`src/rtl/cdb_writeback_ctrl_if.sv`:
```
// cdb_writeback_ctrl_if
//   Bundles the result-request, issue-rename, status-lookup, CDB broadcast and
//   register-file write-port signals of the CDB writeback controller.
//   Parameters: N_REQ requesters, TAG_W tag width, DATA_W data width.
//   master : functional units / issue stage / register file side
//   slave  : cdb_writeback_ctrl
interface cdb_writeback_ctrl_if #(
    parameter int unsigned N_REQ  = 3,
    parameter int unsigned TAG_W  = 3,
    parameter int unsigned DATA_W = 16
);
    localparam int unsigned REG_W = 4;

    logic [N_REQ-1:0]        req_valid;
    logic [N_REQ*TAG_W-1:0]  req_tag;
    logic [N_REQ*REG_W-1:0]  req_dest;
    logic [N_REQ*DATA_W-1:0] req_data;
    logic [N_REQ-1:0]        req_grant;

    logic                    issue_valid;
    logic [REG_W-1:0]        issue_dest;
    logic [TAG_W-1:0]        issue_tag;

    logic [REG_W-1:0]        look_reg;
    logic                    look_busy;
    logic [TAG_W-1:0]        look_tag;

    logic                    cdb_valid;
    logic [TAG_W-1:0]        cdb_tag;
    logic [DATA_W-1:0]       cdb_data;

    logic                    store;
    logic [REG_W-1:0]        reg_a;
    logic [DATA_W-1:0]       data_in;

    modport master (
        output req_valid, req_tag, req_dest, req_data,
        output issue_valid, issue_dest, issue_tag,
        output look_reg,
        input  req_grant, look_busy, look_tag,
        input  cdb_valid, cdb_tag, cdb_data,
        input  store, reg_a, data_in
    );

    modport slave (
        input  req_valid, req_tag, req_dest, req_data,
        input  issue_valid, issue_dest, issue_tag,
        input  look_reg,
        output req_grant, look_busy, look_tag,
        output cdb_valid, cdb_tag, cdb_data,
        output store, reg_a, data_in
    );
endinterface

```
`src/rtl/cdb_writeback_ctrl.sv`:
```
// cdb_writeback_ctrl
//   Common-data-bus scheduler and register-status (Qi) controller.
//   Picks one functional-unit result per cycle, broadcasts it on the CDB one cycle
//   later, and writes the register file only if the broadcast tag is still the
//   latest producer of the destination register.
// Ports:
//   i_clock  rising-edge clock
//   i_reset  synchronous active-high reset
//   i_flush  synchronous squash: clears Qi, blocks grants, drops next broadcast
//   io_bus   request / issue / lookup / CDB / register-file write signals
//            (req_grant, look_busy, look_tag are combinational; rest registered)
// Configuration macro:
//   CDB_ROUND_ROBIN_EN  round-robin arbitration starting at rr_ptr;
//                       undefined -> fixed priority, lowest index wins.
module cdb_writeback_ctrl #(
    parameter int unsigned N_REQ  = 3,
    parameter int unsigned TAG_W  = 3,
    parameter int unsigned DATA_W = 16
) (
    input  logic                 i_clock,
    input  logic                 i_reset,
    input  logic                 i_flush,
    cdb_writeback_ctrl_if.slave  io_bus
);
    localparam int unsigned NREG  = 16;
    localparam int unsigned REG_W = 4;
    localparam int unsigned SEL_W = (N_REQ > 1) ? $clog2(N_REQ) : 1;

    logic [TAG_W-1:0]  r_qi [NREG];
    logic              r_cdb_valid;
    logic [TAG_W-1:0]  r_cdb_tag;
    logic [DATA_W-1:0] r_cdb_data;
    logic              r_store;
    logic [REG_W-1:0]  r_reg_a;
    logic [DATA_W-1:0] r_data_in;

    logic              w_any;
    logic [SEL_W-1:0]  w_win;
    logic [N_REQ-1:0]  w_grant;
    logic [TAG_W-1:0]  w_sel_tag;
    logic [REG_W-1:0]  w_sel_dest;
    logic [DATA_W-1:0] w_sel_data;
    logic              w_match;

`ifdef CDB_ROUND_ROBIN_EN
    logic [SEL_W-1:0]  r_rr_ptr;
`endif

    // Arbitration: optional first pass from rr_ptr upward, then lowest valid index.
    always_comb begin : arb
        w_any = 1'b0;
        w_win = '0;
`ifdef CDB_ROUND_ROBIN_EN
        for (int j = 0; j < N_REQ; j++) begin
            if (!w_any && io_bus.req_valid[j] && (SEL_W'(j) >= r_rr_ptr)) begin
                w_any = 1'b1;
                w_win = SEL_W'(j);
            end
        end
`endif
        for (int j = 0; j < N_REQ; j++) begin
            if (!w_any && io_bus.req_valid[j]) begin
                w_any = 1'b1;
                w_win = SEL_W'(j);
            end
        end
        if (i_reset || i_flush) begin
            w_any = 1'b0;
        end
    end

    // Winner payload select and one-hot grant.
    always_comb begin : sel
        w_grant    = '0;
        w_sel_tag  = '0;
        w_sel_dest = '0;
        w_sel_data = '0;
        for (int j = 0; j < N_REQ; j++) begin
            if (SEL_W'(j) == w_win) begin
                w_sel_tag  = io_bus.req_tag[j*TAG_W +: TAG_W];
                w_sel_dest = io_bus.req_dest[j*REG_W +: REG_W];
                w_sel_data = io_bus.req_data[j*DATA_W +: DATA_W];
            end
        end
        if (w_any) begin
            w_grant = N_REQ'(1) << w_win;
        end
    end

    // Write filter uses the pre-update Qi value.
    assign w_match = (r_qi[w_sel_dest] == w_sel_tag);

    // Broadcast, write port and Qi table; issue is applied last so it wins on a collision.
    always_ff @(posedge i_clock) begin
        if (i_reset) begin
            r_cdb_valid <= 1'b0;
            r_cdb_tag   <= '0;
            r_cdb_data  <= '0;
            r_store     <= 1'b0;
            r_reg_a     <= '0;
            r_data_in   <= '0;
            for (int r = 0; r < NREG; r++) begin
                r_qi[r] <= '0;
            end
        end else if (i_flush) begin
            r_cdb_valid <= 1'b0;
            r_store     <= 1'b0;
            for (int r = 0; r < NREG; r++) begin
                r_qi[r] <= '0;
            end
        end else begin
            r_cdb_valid <= w_any;
            r_store     <= w_any && w_match;
            if (w_any) begin
                r_cdb_tag  <= w_sel_tag;
                r_cdb_data <= w_sel_data;
                r_reg_a    <= w_sel_dest;
                r_data_in  <= w_sel_data;
                if (w_match) begin
                    r_qi[w_sel_dest] <= '0;
                end
            end
            if (io_bus.issue_valid) begin
                r_qi[io_bus.issue_dest] <= io_bus.issue_tag;
            end
        end
    end

`ifdef CDB_ROUND_ROBIN_EN
    // Pointer moves past the winner after each grant; held when idle or flushed.
    always_ff @(posedge i_clock) begin
        if (i_reset) begin
            r_rr_ptr <= '0;
        end else if (w_any) begin
            r_rr_ptr <= (w_win == SEL_W'(N_REQ - 1)) ? '0 : w_win + SEL_W'(1);
        end
    end
`endif

    assign io_bus.req_grant = w_grant;
    assign io_bus.look_tag  = r_qi[io_bus.look_reg];
    assign io_bus.look_busy = |r_qi[io_bus.look_reg];
    assign io_bus.cdb_valid = r_cdb_valid;
    assign io_bus.cdb_tag   = r_cdb_tag;
    assign io_bus.cdb_data  = r_cdb_data;
    assign io_bus.store     = r_store;
    assign io_bus.reg_a     = r_reg_a;
    assign io_bus.data_in   = r_data_in;

    // Tag 0 means "no producer" and must never be issued or broadcast.
    a_issue_tag_nz: assert property (@(posedge i_clock) disable iff (i_reset)
        io_bus.issue_valid |-> (io_bus.issue_tag != '0));
    a_grant_tag_nz: assert property (@(posedge i_clock) disable iff (i_reset)
        w_any |-> (w_sel_tag != '0));
    a_grant_onehot: assert property (@(posedge i_clock) $onehot0(w_grant));
endmodule

```
`src/flat_wrapper.sv`:
```
// flat-port wrapper written by rule: the top's interface ports become plain ports
module cdb_writeback_ctrl_flat 
#(
    parameter int unsigned N_REQ  = 3,
    parameter int unsigned TAG_W  = 3,
    parameter int unsigned DATA_W = 16
)
  (i_clock, i_reset, i_flush, io_bus_req_valid, io_bus_req_tag, io_bus_req_dest, io_bus_req_data, io_bus_issue_valid, io_bus_issue_dest, io_bus_issue_tag, io_bus_look_reg, io_bus_req_grant, io_bus_look_busy, io_bus_look_tag, io_bus_cdb_valid, io_bus_cdb_tag, io_bus_cdb_data, io_bus_store, io_bus_reg_a, io_bus_data_in);
  cdb_writeback_ctrl_if #(.N_REQ(N_REQ), .TAG_W(TAG_W), .DATA_W(DATA_W)) io_bus_i ();
  input  logic i_clock;
  input  logic i_reset;
  input  logic i_flush;
  input wire logic [$bits(io_bus_i.req_valid)-1:0] io_bus_req_valid;
  input wire logic [$bits(io_bus_i.req_tag)-1:0] io_bus_req_tag;
  input wire logic [$bits(io_bus_i.req_dest)-1:0] io_bus_req_dest;
  input wire logic [$bits(io_bus_i.req_data)-1:0] io_bus_req_data;
  input wire logic [$bits(io_bus_i.issue_valid)-1:0] io_bus_issue_valid;
  input wire logic [$bits(io_bus_i.issue_dest)-1:0] io_bus_issue_dest;
  input wire logic [$bits(io_bus_i.issue_tag)-1:0] io_bus_issue_tag;
  input wire logic [$bits(io_bus_i.look_reg)-1:0] io_bus_look_reg;
  output wire logic [$bits(io_bus_i.req_grant)-1:0] io_bus_req_grant;
  output wire logic [$bits(io_bus_i.look_busy)-1:0] io_bus_look_busy;
  output wire logic [$bits(io_bus_i.look_tag)-1:0] io_bus_look_tag;
  output wire logic [$bits(io_bus_i.cdb_valid)-1:0] io_bus_cdb_valid;
  output wire logic [$bits(io_bus_i.cdb_tag)-1:0] io_bus_cdb_tag;
  output wire logic [$bits(io_bus_i.cdb_data)-1:0] io_bus_cdb_data;
  output wire logic [$bits(io_bus_i.store)-1:0] io_bus_store;
  output wire logic [$bits(io_bus_i.reg_a)-1:0] io_bus_reg_a;
  output wire logic [$bits(io_bus_i.data_in)-1:0] io_bus_data_in;
  assign io_bus_i.req_valid = io_bus_req_valid;
  assign io_bus_i.req_tag = io_bus_req_tag;
  assign io_bus_i.req_dest = io_bus_req_dest;
  assign io_bus_i.req_data = io_bus_req_data;
  assign io_bus_i.issue_valid = io_bus_issue_valid;
  assign io_bus_i.issue_dest = io_bus_issue_dest;
  assign io_bus_i.issue_tag = io_bus_issue_tag;
  assign io_bus_i.look_reg = io_bus_look_reg;
  assign io_bus_req_grant = io_bus_i.req_grant;
  assign io_bus_look_busy = io_bus_i.look_busy;
  assign io_bus_look_tag = io_bus_i.look_tag;
  assign io_bus_cdb_valid = io_bus_i.cdb_valid;
  assign io_bus_cdb_tag = io_bus_i.cdb_tag;
  assign io_bus_cdb_data = io_bus_i.cdb_data;
  assign io_bus_store = io_bus_i.store;
  assign io_bus_reg_a = io_bus_i.reg_a;
  assign io_bus_data_in = io_bus_i.data_in;
  cdb_writeback_ctrl #(.N_REQ(N_REQ), .TAG_W(TAG_W), .DATA_W(DATA_W)) u_core (.i_clock(i_clock), .i_reset(i_reset), .i_flush(i_flush), .io_bus(io_bus_i));
endmodule
```
`config.mk`:
```
export PLATFORM = ihp-sg13g2
export DESIGN_NAME = cdb_writeback_ctrl_flat
export DESIGN_NICKNAME = d
export VERILOG_FILES = /design/src/rtl/cdb_writeback_ctrl_if.sv /design/src/rtl/cdb_writeback_ctrl.sv /design/src/flat_wrapper.sv
export SDC_FILE = /design/constraint.sdc
export NUM_CORES = 1
export LEC_CHECK = 0
export ABC_AREA = 1
export BUFFER_PORTS_ARGS = -buffer_cell sg13g2_buf_4
export CAP_MARGIN = 10
export CELL_PAD_IN_SITES_DETAIL_PLACEMENT = 1
export CELL_PAD_IN_SITES_GLOBAL_PLACEMENT = 1
export CORE_MARGIN = 17
export CORE_UTILIZATION = 31
export CTS_BUF_LIST = sg13g2_buf_8
export CTS_CLUSTER_DIAMETER = 150
export DETAILED_ROUTE_END_ITERATION = 8
export PLACE_DENSITY_LB_ADDON = 0.1
export SYNTH_ARGS = -nofsm -noshare
export SYNTH_HDL_FRONTEND = slang
export SYNTH_SLANG_ARGS = --single-unit
export TNS_END_PERCENT = 30
```
`constraint.sdc`:
```
create_clock -name i_clock -period 3 [get_ports i_clock]
set_input_delay 0.6 -clock i_clock [delete_from_list [all_inputs] [get_ports i_clock]]
set_output_delay 0.6 -clock i_clock [all_outputs]
set_load 0.01 [all_outputs]
```
Word-level counts from Yosys, hierarchy flattened:

Memory sizes are Yosys's and may differ from the RTL's.
Index checks and enable logic that the tools add are counted.

* equality and inequality tests: 3
* shifts and indexed selects: 1
* bitwise operators: 17
* multiplexer cells: 52
* reductions and logical operators: 12

Operators by type and width (number)
* two-way mux 3 bit: 22
* two-way mux 16 bit: 3
* two-way mux 1 bit: 21
* two-way mux 4 bit: 5
* OR 1 bit: 16
* OR reduction 3 bit: 3
* equality test 3 bit: 1
* logical AND 1 bit: 3
* left shift 1 x 2 -> 3 bit, first input constant: 1
* equality test 1 x 2 -> 1 bit, first input constant: 1
* equality test 2 bit, first input constant: 1
* zero test 1 bit: 2
* zero test 2 bit: 1
* two-way mux 2 bit: 1
* AND reduction 2 bit: 1
* OR reduction 2 bit: 1
* logical OR 1 bit: 1
* inverter 1 bit: 1

* input port bits: 87
* bits in registers: 25
* bits in writable memories: 48
* logic and storage cells: 91
* output and inout bits: 48
* memories kept: 1

Memories
* u_core.r_qi: depth 16, width 3, rd ports 2, clocked after memory_dff 0, wr ports 16, RTL line cdb_writeback_ctrl.sv:29 `logic [TAG_W-1:0] r_qi [NREG];`

Depth between registers and ports, before layout:

Gate-level depths: netlist of run 1.
An unclocked memory read counts as a cell.

* depth in word-level cells: 20
* depth in mapped cells: 22
* gate-level depth less buffers: 18

Worst setup path before layout of run 1:

OpenSTA, ideal clock, no wires.

* path type: in2out
* from: input port io_bus_look_reg[2]
* to: output port io_bus_look_busy
* buffers on the path: 2
* cell stages on the path: 8
* path slack: 925 ps
* arrival: 1475 ps
* cell sequence: buf_1 > inv_1 > buf_1 > o21ai_1 > a21oi_1 > o21ai_1 > nand2_1 > or3_1

* longest elaborated chain between the ends: 2

RTL lines
* start: declaration: RTL line flat_wrapper.sv:20 `input wire logic [$bits(io_bus_i.look_reg)-1:0] io_bus_look_reg;`
* memory (16 x 3 bit)
* via io_bus_look_tag[1]: RTL line flat_wrapper.sv:23 `output wire logic [$bits(io_bus_i.look_tag)-1:0] io_bus_look_tag;`
* OR reduction 3 bit: RTL line cdb_writeback_ctrl.sv:142 `assign io_bus.look_busy = |r_qi[io_bus.look_reg];`
* end: declaration: RTL line flat_wrapper.sv:22 `output wire logic [$bits(io_bus_i.look_busy)-1:0] io_bus_look_busy;`

The timed path passes the listed nets, and every way through them passes these cells.

==> results.toml, run 1 <==
[logic_synthesis]
synthTopCellsByArea = "dfrbpq_1, nand2_1, nand3_1, nor2_1, a21oi_1"
yosys.area.top_type = "dfrbpq_1"
ys_warn_count = 1
ys_ff_latch = 73
syn_area_um2 = 8980
synth.top_cell.area_share_pct = 39.8
yosysSeqAreaShare_pct = 39.8
yosysUniqueCellTypes = 27
avgSynthCellArea_um2 = 12.8
synth_cells = 704

[worst_setup_path]
critPathMaxFanout = 8
endpoint_kind = "register"
reg2reg_to = "u_core.r_qi[5][2]$_SDFFCE_PN0P_"
path_depth = 20
slowest_delay_ns = 0.22
worst_path_most_repeated_cell = "nand2_1"
crit_arrival_ns = 2.72
worstPathRequired_ns = 3.11
critPathLaunchType = "primary input"
crit_slowest_cell = "o21ai_1"
crit_chain = "buf_4 -> o21ai_1 -> nand2_2 -> inv_1 -> nor2_2 -> buf_1 -> buf_1 -> nand3_1 -> nand2_1 -> nor2_1 -> nor2_1 -> nor2_1 -> nand2_1 -> nand2_1 -> nand2_1 -> nor2b_2 -> buf_1 -> nand3_1 -> nand3_1 -> nand2_1"
reg2reg_depth = 13
critical_path_class = "primary input to register"
r2r_slack_ns = 1.45
cpLargestDelayFamily = "simple AND/OR/NAND/NOR gates"
worstPathBufferInverterCount = 5
reg2reg_from = "u_core.r_qi[14][0]$_SDFFCE_PN0P_"

[cells_and_area]
n_antenna_cell = 0
nNetsFinal = 1011
fin_area_um2 = 11700
final_layout_size_suffix_gt1_share_pct = 20.9
area_delta_synth_final_pct = 30.4
nFillCells = 2121

[floorplanning]
ios = 135
die_h_um = 204
dieArea_um2 = 41700
core_um2 = 28300
fp.dieW_um = 204
num_tap_cells = 0
row_count = 44
start_util_pct = 31.8

[detailed_routing]
totalWireLength_mm = 27.9
route.vias.total = 5230
via_per_inst = 5.63
drtIter0Drc = 199
drtPass1Iterations = 4
wl_per_cell_um = 30.0
postRouteAntennaNets = 0
wl_metal3_mm = 13.6
drc = 0
wl_metal2_mm = 13.9
metal4_length_um = 383

[outcome]
violations = "fanout limit"
status = "finished, violations left"

[sta]
setup_slack_ns = 0.397
min_period_over_period_pct = 86.8
fin_skew_ns = 0.00440
relSlewSlack_pct = 87.9
maxSlewViolCount = 0
tightest_slew_ns = 0.303
rsz0062_at_grt = "no"
tns_ns = 0
drv_fanout = 1
hold_viol = 0
finalSetupViolCount = 0
period_needed_ns = 2.60
hold_ws_ns = 0.315
clock.fmax_mhz = 384

[global_route]
grt_antenna_before_repair = 0
grt_pass1_vias = 5579
gr-total-overflow = 0
grt_max_degree = 17
track_usage_pct = 8.95
grt_pass1_wl_mm = 41.3

[pwr]
swShare_pct = 19.7
cell_internal_pwr_mw = 1.92
power_per_cell_area_nw_per_um2 = 204
p_leak_nw = 1010
seqPwrFrac_pct = 57.2
power_mw = 2.39
clkPwrFrac_pct = 29.1
p_sw_mw = 0.470
p_comb_share_pct = 13.7
ir_drop_mv = 2.93

[cts]
path_clk_slew_ns = 0.03
insertion_delay_ns = 0.23
holdBufCountCts = 0
h-tree-depth = 4
cts_tree = "built"
clk_path_buf_depth = 2
cts-root-buf = "buf_8"
cts_resized = 0
cts_sinks = 73
post-cts-setup-buffer-count = 0
cts_buffers = 17

[place]
dp_hpwl_mm = 23.9
portBuffers = 134
gp_congestion = 0.535
place_ws_ns = 0.175
dpl-instance-area_um2 = 11300

[worst_hold_path]
hold_class = "register to register"
min_path_cells = 2
hold_end = "u_core.io_bus.cdb_tag[1]$_SDFFE_PP0P_"
hold_start = "u_core.io_bus.cdb_tag[1]$_SDFFE_PP0P_"

[run]
drv_cap = 0
==> worst register-to-register path, stage delays in order (launching register included) <==
cell,delay (ns)
dfrbpq_1,0.22
nand3_1,0.07
nand2_1,0.08
nor2_1,0.08
nor2_1,0.04
nor2_1,0.09
nand2_1,0.08
nand2_1,0.04
nand2_1,0.07
nor2b_2,0.13
buf_1,0.16
nand3_1,0.21
nand3_1,0.09
nand2_1,0.06
==> stage by stage <==
| stage | utilization, % | cells |
|---|---|---|
| after floorplan | - | 776 |
| after global placement | 39.9 | 905 |
| after detailed placement | 39.9 | 905 |
| after CTS | 41.4 | 929 |
| after global routing | 41.4 | 929 |
| final | 41.4 | 929 |
==> cell usage in the layout (no fill, tap or decap), types with 36 or more instances in the layout <==
master and count:
inv_1 38, nor2_1 59, dfrbpq_1 73, buf_1 48, nand2_1 171, tiehi 73
nand3_1 123, a21oi_1 43, buf_4 134, o21ai_1 36
==> worst max-delay path by stage <==
stage	from	slack [ns]	end
detailed placement	io_bus_req_valid[2]	0.18	u_core.r_qi[5][1]$_SDFFCE_PN0P_
global placement	io_bus_req_valid[2]	0.27	u_core.r_qi[5][1]$_SDFFCE_PN0P_
global route	io_bus_req_valid[2]	0.24	u_core.r_qi[10][0]$_SDFFCE_PN0P_
CTS	io_bus_req_valid[2]	0.43	u_core.r_qi[10][0]$_SDFFCE_PN0P_
finish	io_bus_req_valid[2]	0.40	u_core.r_qi[5][2]$_SDFFCE_PN0P_
floorplan	io_bus_look_reg[2]	0.93	io_bus_look_busy
==> final cells by class <==
cell class	count	area (µm²)	share of cell area, %
clock inverters	7	38.1	0.325
repair buffers	184	2310	19.7
flip-flops and latches	73	3580	30.5
clock buffers	17	401	3.42
multi-input cells	538	4640	39.6
inverters	37	216	1.84
tie cells	73	530	4.52
==> cell families after synthesis <==
logic type / share of synthesized area [%]
other: 0.0808
and+or+nand+nor: 39.9
buffers and inverters: 8.42
AOI/OAI and AO/OA: 11.8
DFF: 39.8
==> cells in the mapped netlist <==
| master | count |
|---|---|
| or3_1 | 1 |
| nor3_1 | 4 |
| a22oi_1 | 13 |
| nand3_1 | 123 |
| nand2b_1 | 2 |
| dfrbpq_1 | 73 |
| a21oi_1 | 43 |
| a21oi_2 | 1 |
| buf_4 | 3 |
| buf_2 | 3 |
| nand2b_2 | 2 |
| inv_4 | 1 |
| nor2_2 | 19 |
| nand2_2 | 12 |
| a221oi_1 | 13 |
| o21ai_1 | 36 |
| nor2_1 | 59 |
| nor2b_2 | 1 |
| buf_8 | 7 |
| nand2_1 | 171 |
| nand3b_1 | 1 |
| and2_1 | 15 |
| tiehi | 1 |
| nor2b_1 | 22 |
| inv_2 | 5 |
| buf_1 | 42 |
| inv_1 | 31 |
==> registers in the layout, summed over array words and instances, names as in the netlist <==
| signal | cells |
|---|---|
| u_core.io_bus.cdb_data | 16 |
| u_core.io_bus.cdb_tag | 3 |
| u_core.io_bus.cdb_valid | 1 |
| u_core.io_bus.reg_a | 4 |
| u_core.io_bus.store | 1 |
| u_core.r_qi | 48 |
==> power by group through the flow <==
stage	logic, mW	clock network, mW	registers (mW)
global route	0.359	0.745	1.37
CTS	0.329	0.713	1.36
finish	0.327	0.695	1.36
floorplan	0.165	0	1.37
detailed placement	0.328	0	1.38
global placement	0.322	0	1.38
==> layer usage <==
metal / vias up / track usage [%] / part of all wire, %
Metal5: - / 0 / 0
Metal4: 0 / 0.234 / 1.4
Metal3: 59 / 15.6 / 49
Metal2: 2414 / 20.5 / 50
Metal1: 2757 / - / -
(Power assumes the default switching activity.)
==> run 2: changes to the inputs <==
--- a/config.mk
+++ b/config.mk
@@ -15,7 +15,7 @@
 export CTS_BUF_LIST = sg13g2_buf_8
 export CTS_CLUSTER_DIAMETER = 150
 export DETAILED_ROUTE_END_ITERATION = 8
-export PLACE_DENSITY_LB_ADDON = 0.1
+export PLACE_DENSITY = 0.74
 export SYNTH_ARGS = -nofsm -noshare
 export SYNTH_HDL_FRONTEND = slang
 export SYNTH_SLANG_ARGS = --single-unit
==> run 2 against run 1 <==
Against the previous run:
- the run still ends with fanout limit unresolved
- hold slack worse by 0.012 ns
- clock-buffer cell count stayed put
- combinational power hardly changed
- cell area is 0.12% higher
- critical path type unchanged
- largest cell class unchanged
- highest routed layer unchanged
==> results.toml, run 2 (same netlist as run 1, synthesis figures left out) <==
[worst_setup_path]
crit_slowest_cell = "o21ai_1"
slowest_delay_ns = 0.26
endpoint_kind = "register"
critPathLaunchType = "primary input"
cpLargestDelayFamily = "simple AND/OR/NAND/NOR gates"
worstPathRequired_ns = 3.12
worst_path_most_repeated_cell = "nand2_1"
worstPathBufferInverterCount = 4
crit_chain = "buf_4 -> o21ai_1 -> nand2_2 -> inv_1 -> nor2_2 -> nor2_2 -> buf_1 -> nand2_1 -> nand2_1 -> nor2_1 -> nor2_1 -> nor2_1 -> nand3_1 -> nand2_1 -> nor2b_2 -> buf_1 -> nand3_1 -> nand3_1 -> nand2_1"
critical_path_class = "primary input to register"
critPathMaxFanout = 8
crit_arrival_ns = 2.61

[sta]
hold_viol = 0
tightest_slew_ns = 0.338
maxSlewViolCount = 0
relSlewSlack_pct = 86.5
clock.fmax_mhz = 402
tns_ns = 0
finalSetupViolCount = 0
drv_fanout = 1
period_needed_ns = 2.49
min_period_over_period_pct = 83.0
fin_skew_ns = 0.0179
rsz0062_at_grt = "no"

[floorplanning]
core_um2 = 28300
start_util_pct = 31.8
ios = 135
num_tap_cells = 0
row_count = 44
dieArea_um2 = 41700
die_h_um = 204
fp.dieW_um = 204

[cells_and_area]
largest-register = "u_core.r_qi"
n_antenna_cell = 0
layout_commonest_cell = "nand2_1"
area_delta_synth_final_pct = 30.6
largest_reg_flops = 48
fin_area_um2 = 11700
final_layout_size_suffix_gt1_share_pct = 20.8
layout_common_cells = "nand2_1, buf_4, nand3_1"
nNetsFinal = 1013
post-route-util_pct = 41.5

[outcome]
violations = "fanout limit"
status = "finished, violations left"

[global_route]
track_usage_pct = 8.51
grt_max_degree = 17
grt_pass1_vias = 5558
grt_antenna_before_repair = 0
grt_pass1_wl_mm = 39.4
gr-total-overflow = 0

[detailed_routing]
metal4_length_um = 455
via_per_inst = 5.61
postRouteAntennaNets = 0
route.vias.total = 5223
wl_metal3_mm = 13.2
drc = 0
wl_per_cell_um = 28.0
totalWireLength_mm = 26.1
drtIter0Drc = 235
wl_metal2_mm = 12.4
drtPass1Iterations = 4

[place]
portBuffers = 134
dp_hpwl_mm = 22.0
gp_congestion = 0.518
dpl-instance-area_um2 = 11300

[cts]
clk_path_buf_depth = 2
cts_buffers = 17
cts_tree = "built"
path_clk_slew_ns = 0.03
h-tree-depth = 4
post-cts-setup-buffer-count = 0
cts_sinks = 73
holdBufCountCts = 0
cts_resized = 0
cts-root-buf = "buf_8"
insertion_delay_ns = 0.24

[pwr]
power_mw = 2.39
p_leak_nw = 1000
power_per_cell_area_nw_per_um2 = 204
ir_drop_mv = 3.03

[run]
drv_cap = 0

[worst_hold_path]
hold_class = "register to register"
-- run 2: worst paths after layout --
path	to	cells after the start	from	slack [ns]
setup / recovery	u_core.r_qi[7][0]$_SDFFCE_PN0P_	19	io_bus_req_valid[2]	0.51
hold / removal	u_core.io_bus.cdb_tag[1]$_SDFFE_PP0P_	2	u_core.io_bus.cdb_tag[1]$_SDFFE_PP0P_	0.30
setup reg to reg	u_core.r_qi[7][0]$_SDFFCE_PN0P_	13	u_core.r_qi[13][0]$_SDFFCE_PN0P_	1.49
hold reg to reg	u_core.io_bus.cdb_tag[1]$_SDFFE_PP0P_	2	u_core.io_bus.cdb_tag[1]$_SDFFE_PP0P_	0.30
-- run 2: where the power goes --
group / switching, mW / internal, mW
logic: 0.177 / 0.149
clock network: 0.286 / 0.419
registers: 0.0145 / 1.35
-- run 2: through the flow --
stage	cells	hold slack, ns	worst slack [ns]
floorplan	776	0.278	0.925
global placement	907	0.296	0.341
detailed placement	907	0.298	0.267
CTS	931	0.307	0.526
global route	931	0.337	0.287
finish	931	0.303	0.511
-- run 2: layer usage --
metal	part of all wire [%]	GRT usage [%]
Metal3	51	15.5
Metal2	47	18.9
Metal5	0	0
Metal4	1.7	0
-- run 2: worst register-to-register path, stage delays in order, from the launching register on --
cell and delay, ns:
dfrbpq_1 0.22, nand3_1 0.08, nand2_1 0.07, nor2_1 0.08, nor2_1 0.05, nor2_1 0.09
nand2_1 0.07, nand2_1 0.04, nand2_1 0.06, nor2b_2 0.14, buf_1 0.17, nand3_1 0.22
nand3_1 0.08, nand2_1 0.05
-- run 2: layout make-up --
cell class | instances | area (µm²)
Fill cell | 2127 | 16500
Inverter | 37 | 216
Clock inverter | 7 | 38.1
Timing Repair Buffer | 186 | 2330
Multi-Input combinational cell | 538 | 4640
Tie cell | 73 | 530
Clock buffer | 17 | 401
Sequential cell | 73 | 3580
==> run 3: changes to the inputs <==
==> constraint.sdc (replaced) <==
create_clock -name i_clock -period 2.57 [get_ports i_clock]
set_input_delay 0.514 -clock i_clock [delete_from_list [all_inputs] [get_ports i_clock]]
set_output_delay 0.514 -clock i_clock [all_outputs]
set_load 0.01 [all_outputs]
==> run 3 against run 2 <==
Against the previous run:
- the run still ends with fanout limit unresolved
- clock-buffer cell count unchanged
- via count down 0.84%
- clock power up 16%
- power up 17%
- first-iteration DRC count down 18%
- wire length up 0.91%
- non-clock buffer count up 1
- die area unchanged
- critical endpoint is now u_core.r_qi[6][2]$_SDFFCE_PN0P_
- largest cell class unchanged
- largest power group unchanged
==> results.toml, run 3 (same netlist as run 1, synthesis figures left out) <==
[sta]
drv_fanout = 1
fin_skew_ns = 0.00430
tightest_slew_ns = 0.337
period_needed_ns = 2.21
hold_viol = 0
relSlewSlack_pct = 86.6
hold_ws_ns = 0.314
finalSetupViolCount = 0
rsz0062_at_grt = "no"
min_period_over_period_pct = 86.0
tns_ns = 0
clock.fmax_mhz = 453
maxSlewViolCount = 0

[place]
portBuffers = 134
dp_cells = 908
gp_congestion = 0.510
dp_hpwl_mm = 22.2

[pwr]
ir_drop_mv = 9.11
clkPwrFrac_pct = 29.3
p_leak_nw = 1000
power_per_cell_area_nw_per_um2 = 238
cell_internal_pwr_mw = 2.24
power_mw = 2.79
seqPwrFrac_pct = 57.0
p_sw_mw = 0.552
swShare_pct = 19.8
p_comb_share_pct = 13.6

[cells_and_area]
layout.cells.non_filler = 932
seq_area_um2 = 3580
final_layout_size_suffix_gt1_share_pct = 20.8
largest-register = "u_core.r_qi"
nNetsFinal = 1014
multiInputGateArea_um2 = 4640
n_antenna_cell = 0
layout_commonest_cell = "nand2_1"
nFillCells = 2150
area_delta_synth_final_pct = 30.7
largest_reg_flops = 48
layout_common_cells = "nand2_1, buf_4, nand3_1"

[cts]
post-cts-setup-buffer-count = 0
cts_resized = 0
path_clk_slew_ns = 0.03
insertion_delay_ns = 0.24
clk_path_buf_depth = 2
cts-root-buf = "buf_8"
cts_buffers = 17
h-tree-depth = 4
cts_tree = "built"
cts_sinks = 73
holdBufCountCts = 0

[worst_setup_path]
critPathLaunchType = "primary input"
critPathMaxFanout = 7
critical_path_class = "primary input to register"
endpoint_kind = "register"
worstPathRequired_ns = 2.69
critPathLaunch = "io_bus_req_valid[1]"
reg2reg_from = "u_core.r_qi[9][0]$_SDFFCE_PN0P_"
crit_arrival_ns = 2.32

[global_route]
gr-total-overflow = 0
track_usage_pct = 8.59
grt_antenna_before_repair = 0
grt_max_degree = 17
grt_pass1_vias = 5684
grt_pass1_wl_mm = 39.9

[detailed_routing]
route.vias.total = 5179
drtIter0Drc = 193
via_per_inst = 5.56
drtPass1Iterations = 4
postRouteAntennaNets = 0
totalWireLength_mm = 26.3
wl_per_cell_um = 28.3
drc = 0

[floorplanning]
fp.dieW_um = 204
core_um2 = 28300
die_h_um = 204
ios = 135
dieArea_um2 = 41700
start_util_pct = 31.8
row_count = 44
num_tap_cells = 0

[outcome]
violations = "fanout limit"
status = "finished, violations left"

[worst_hold_path]
hold_start = "u_core.io_bus.cdb_tag[1]$_SDFFE_PP0P_"
hold_class = "register to register"

[run]
drv_cap = 0
==> run 3: changes by cell type in the layout (fill, tap and decap cells not counted), sizes merged <==
cell,before,now
buf,203,204
==> run 3: per-stage QoR <==
step / util, % / instance area [µm²] / worst slack, ns
floorplan: - / 9500 / 0.619
global placement: 40.0 / 11300 / 0.215
detailed placement: 40.0 / 11300 / 0.118
CTS: 41.5 / 11700 / 0.362
global route: 41.5 / 11700 / 0.116
finish: 41.5 / 11700 / 0.361
==> run 3: final cells by class <==
type	instances	share of cell area (%)
inverter	37	1.84
clock inverter	7	0.325
timing repair buffer	187	19.9
multi-input combinational	538	39.5
tie	73	4.51
clock buffer	17	3.42
sequential	73	30.5
==> run 3: worst paths after layout <==
check        slack [ns]  depth (start not counted)                                     to
max                0.36                         20        u_core.r_qi[6][2]$_SDFFCE_PN0P_
min                0.31                          2  u_core.io_bus.cdb_tag[1]$_SDFFE_PP0P_
max reg2reg        1.10                         13        u_core.r_qi[6][2]$_SDFFCE_PN0P_
min reg2reg        0.31                          2  u_core.io_bus.cdb_tag[1]$_SDFFE_PP0P_
==> run 3: power by group through the flow <==
stage | sequential, mW | combinational, mW | clock (mW)
final | 1.59 | 0.381 | 0.818
after CTS | 1.59 | 0.382 | 0.833
after global routing | 1.59 | 0.419 | 0.881
after detailed placement | 1.61 | 0.380 | 0
after floorplan | 1.60 | 0.192 | 0
after global placement | 1.61 | 0.375 | 0
==> run 3: critical path: stages <==
cell and delay, ns:
buf_4 0.07, inv_2 0.04, a21oi_2 0.12, nor2b_1 0.07
nor2_2 0.15, nor2_2 0.11, buf_1 0.15, nand2_1 0.06
nand2_1 0.05, nor2_1 0.06, nor2b_1 0.04, nor2_1 0.09
nand2_1 0.07, nand2_1 0.04, nand2_1 0.06, nor2b_2 0.15
buf_1 0.15, nand3_1 0.20, nand3_1 0.08, nand2_1 0.05
==> run 3: metal layers <==
layer | share of wire [%] | vias to the layer above | track usage [%] | wire (µm)
Metal4 | 1.3 | 0 | 0 | 345
Metal2 | 48 | 2360 | 19.4 | 12700
Metal1 | - | 2759 | - | -
Metal5 | 0 | - | 0 | 0
Metal3 | 50 | 60 | 15.4 | 13300
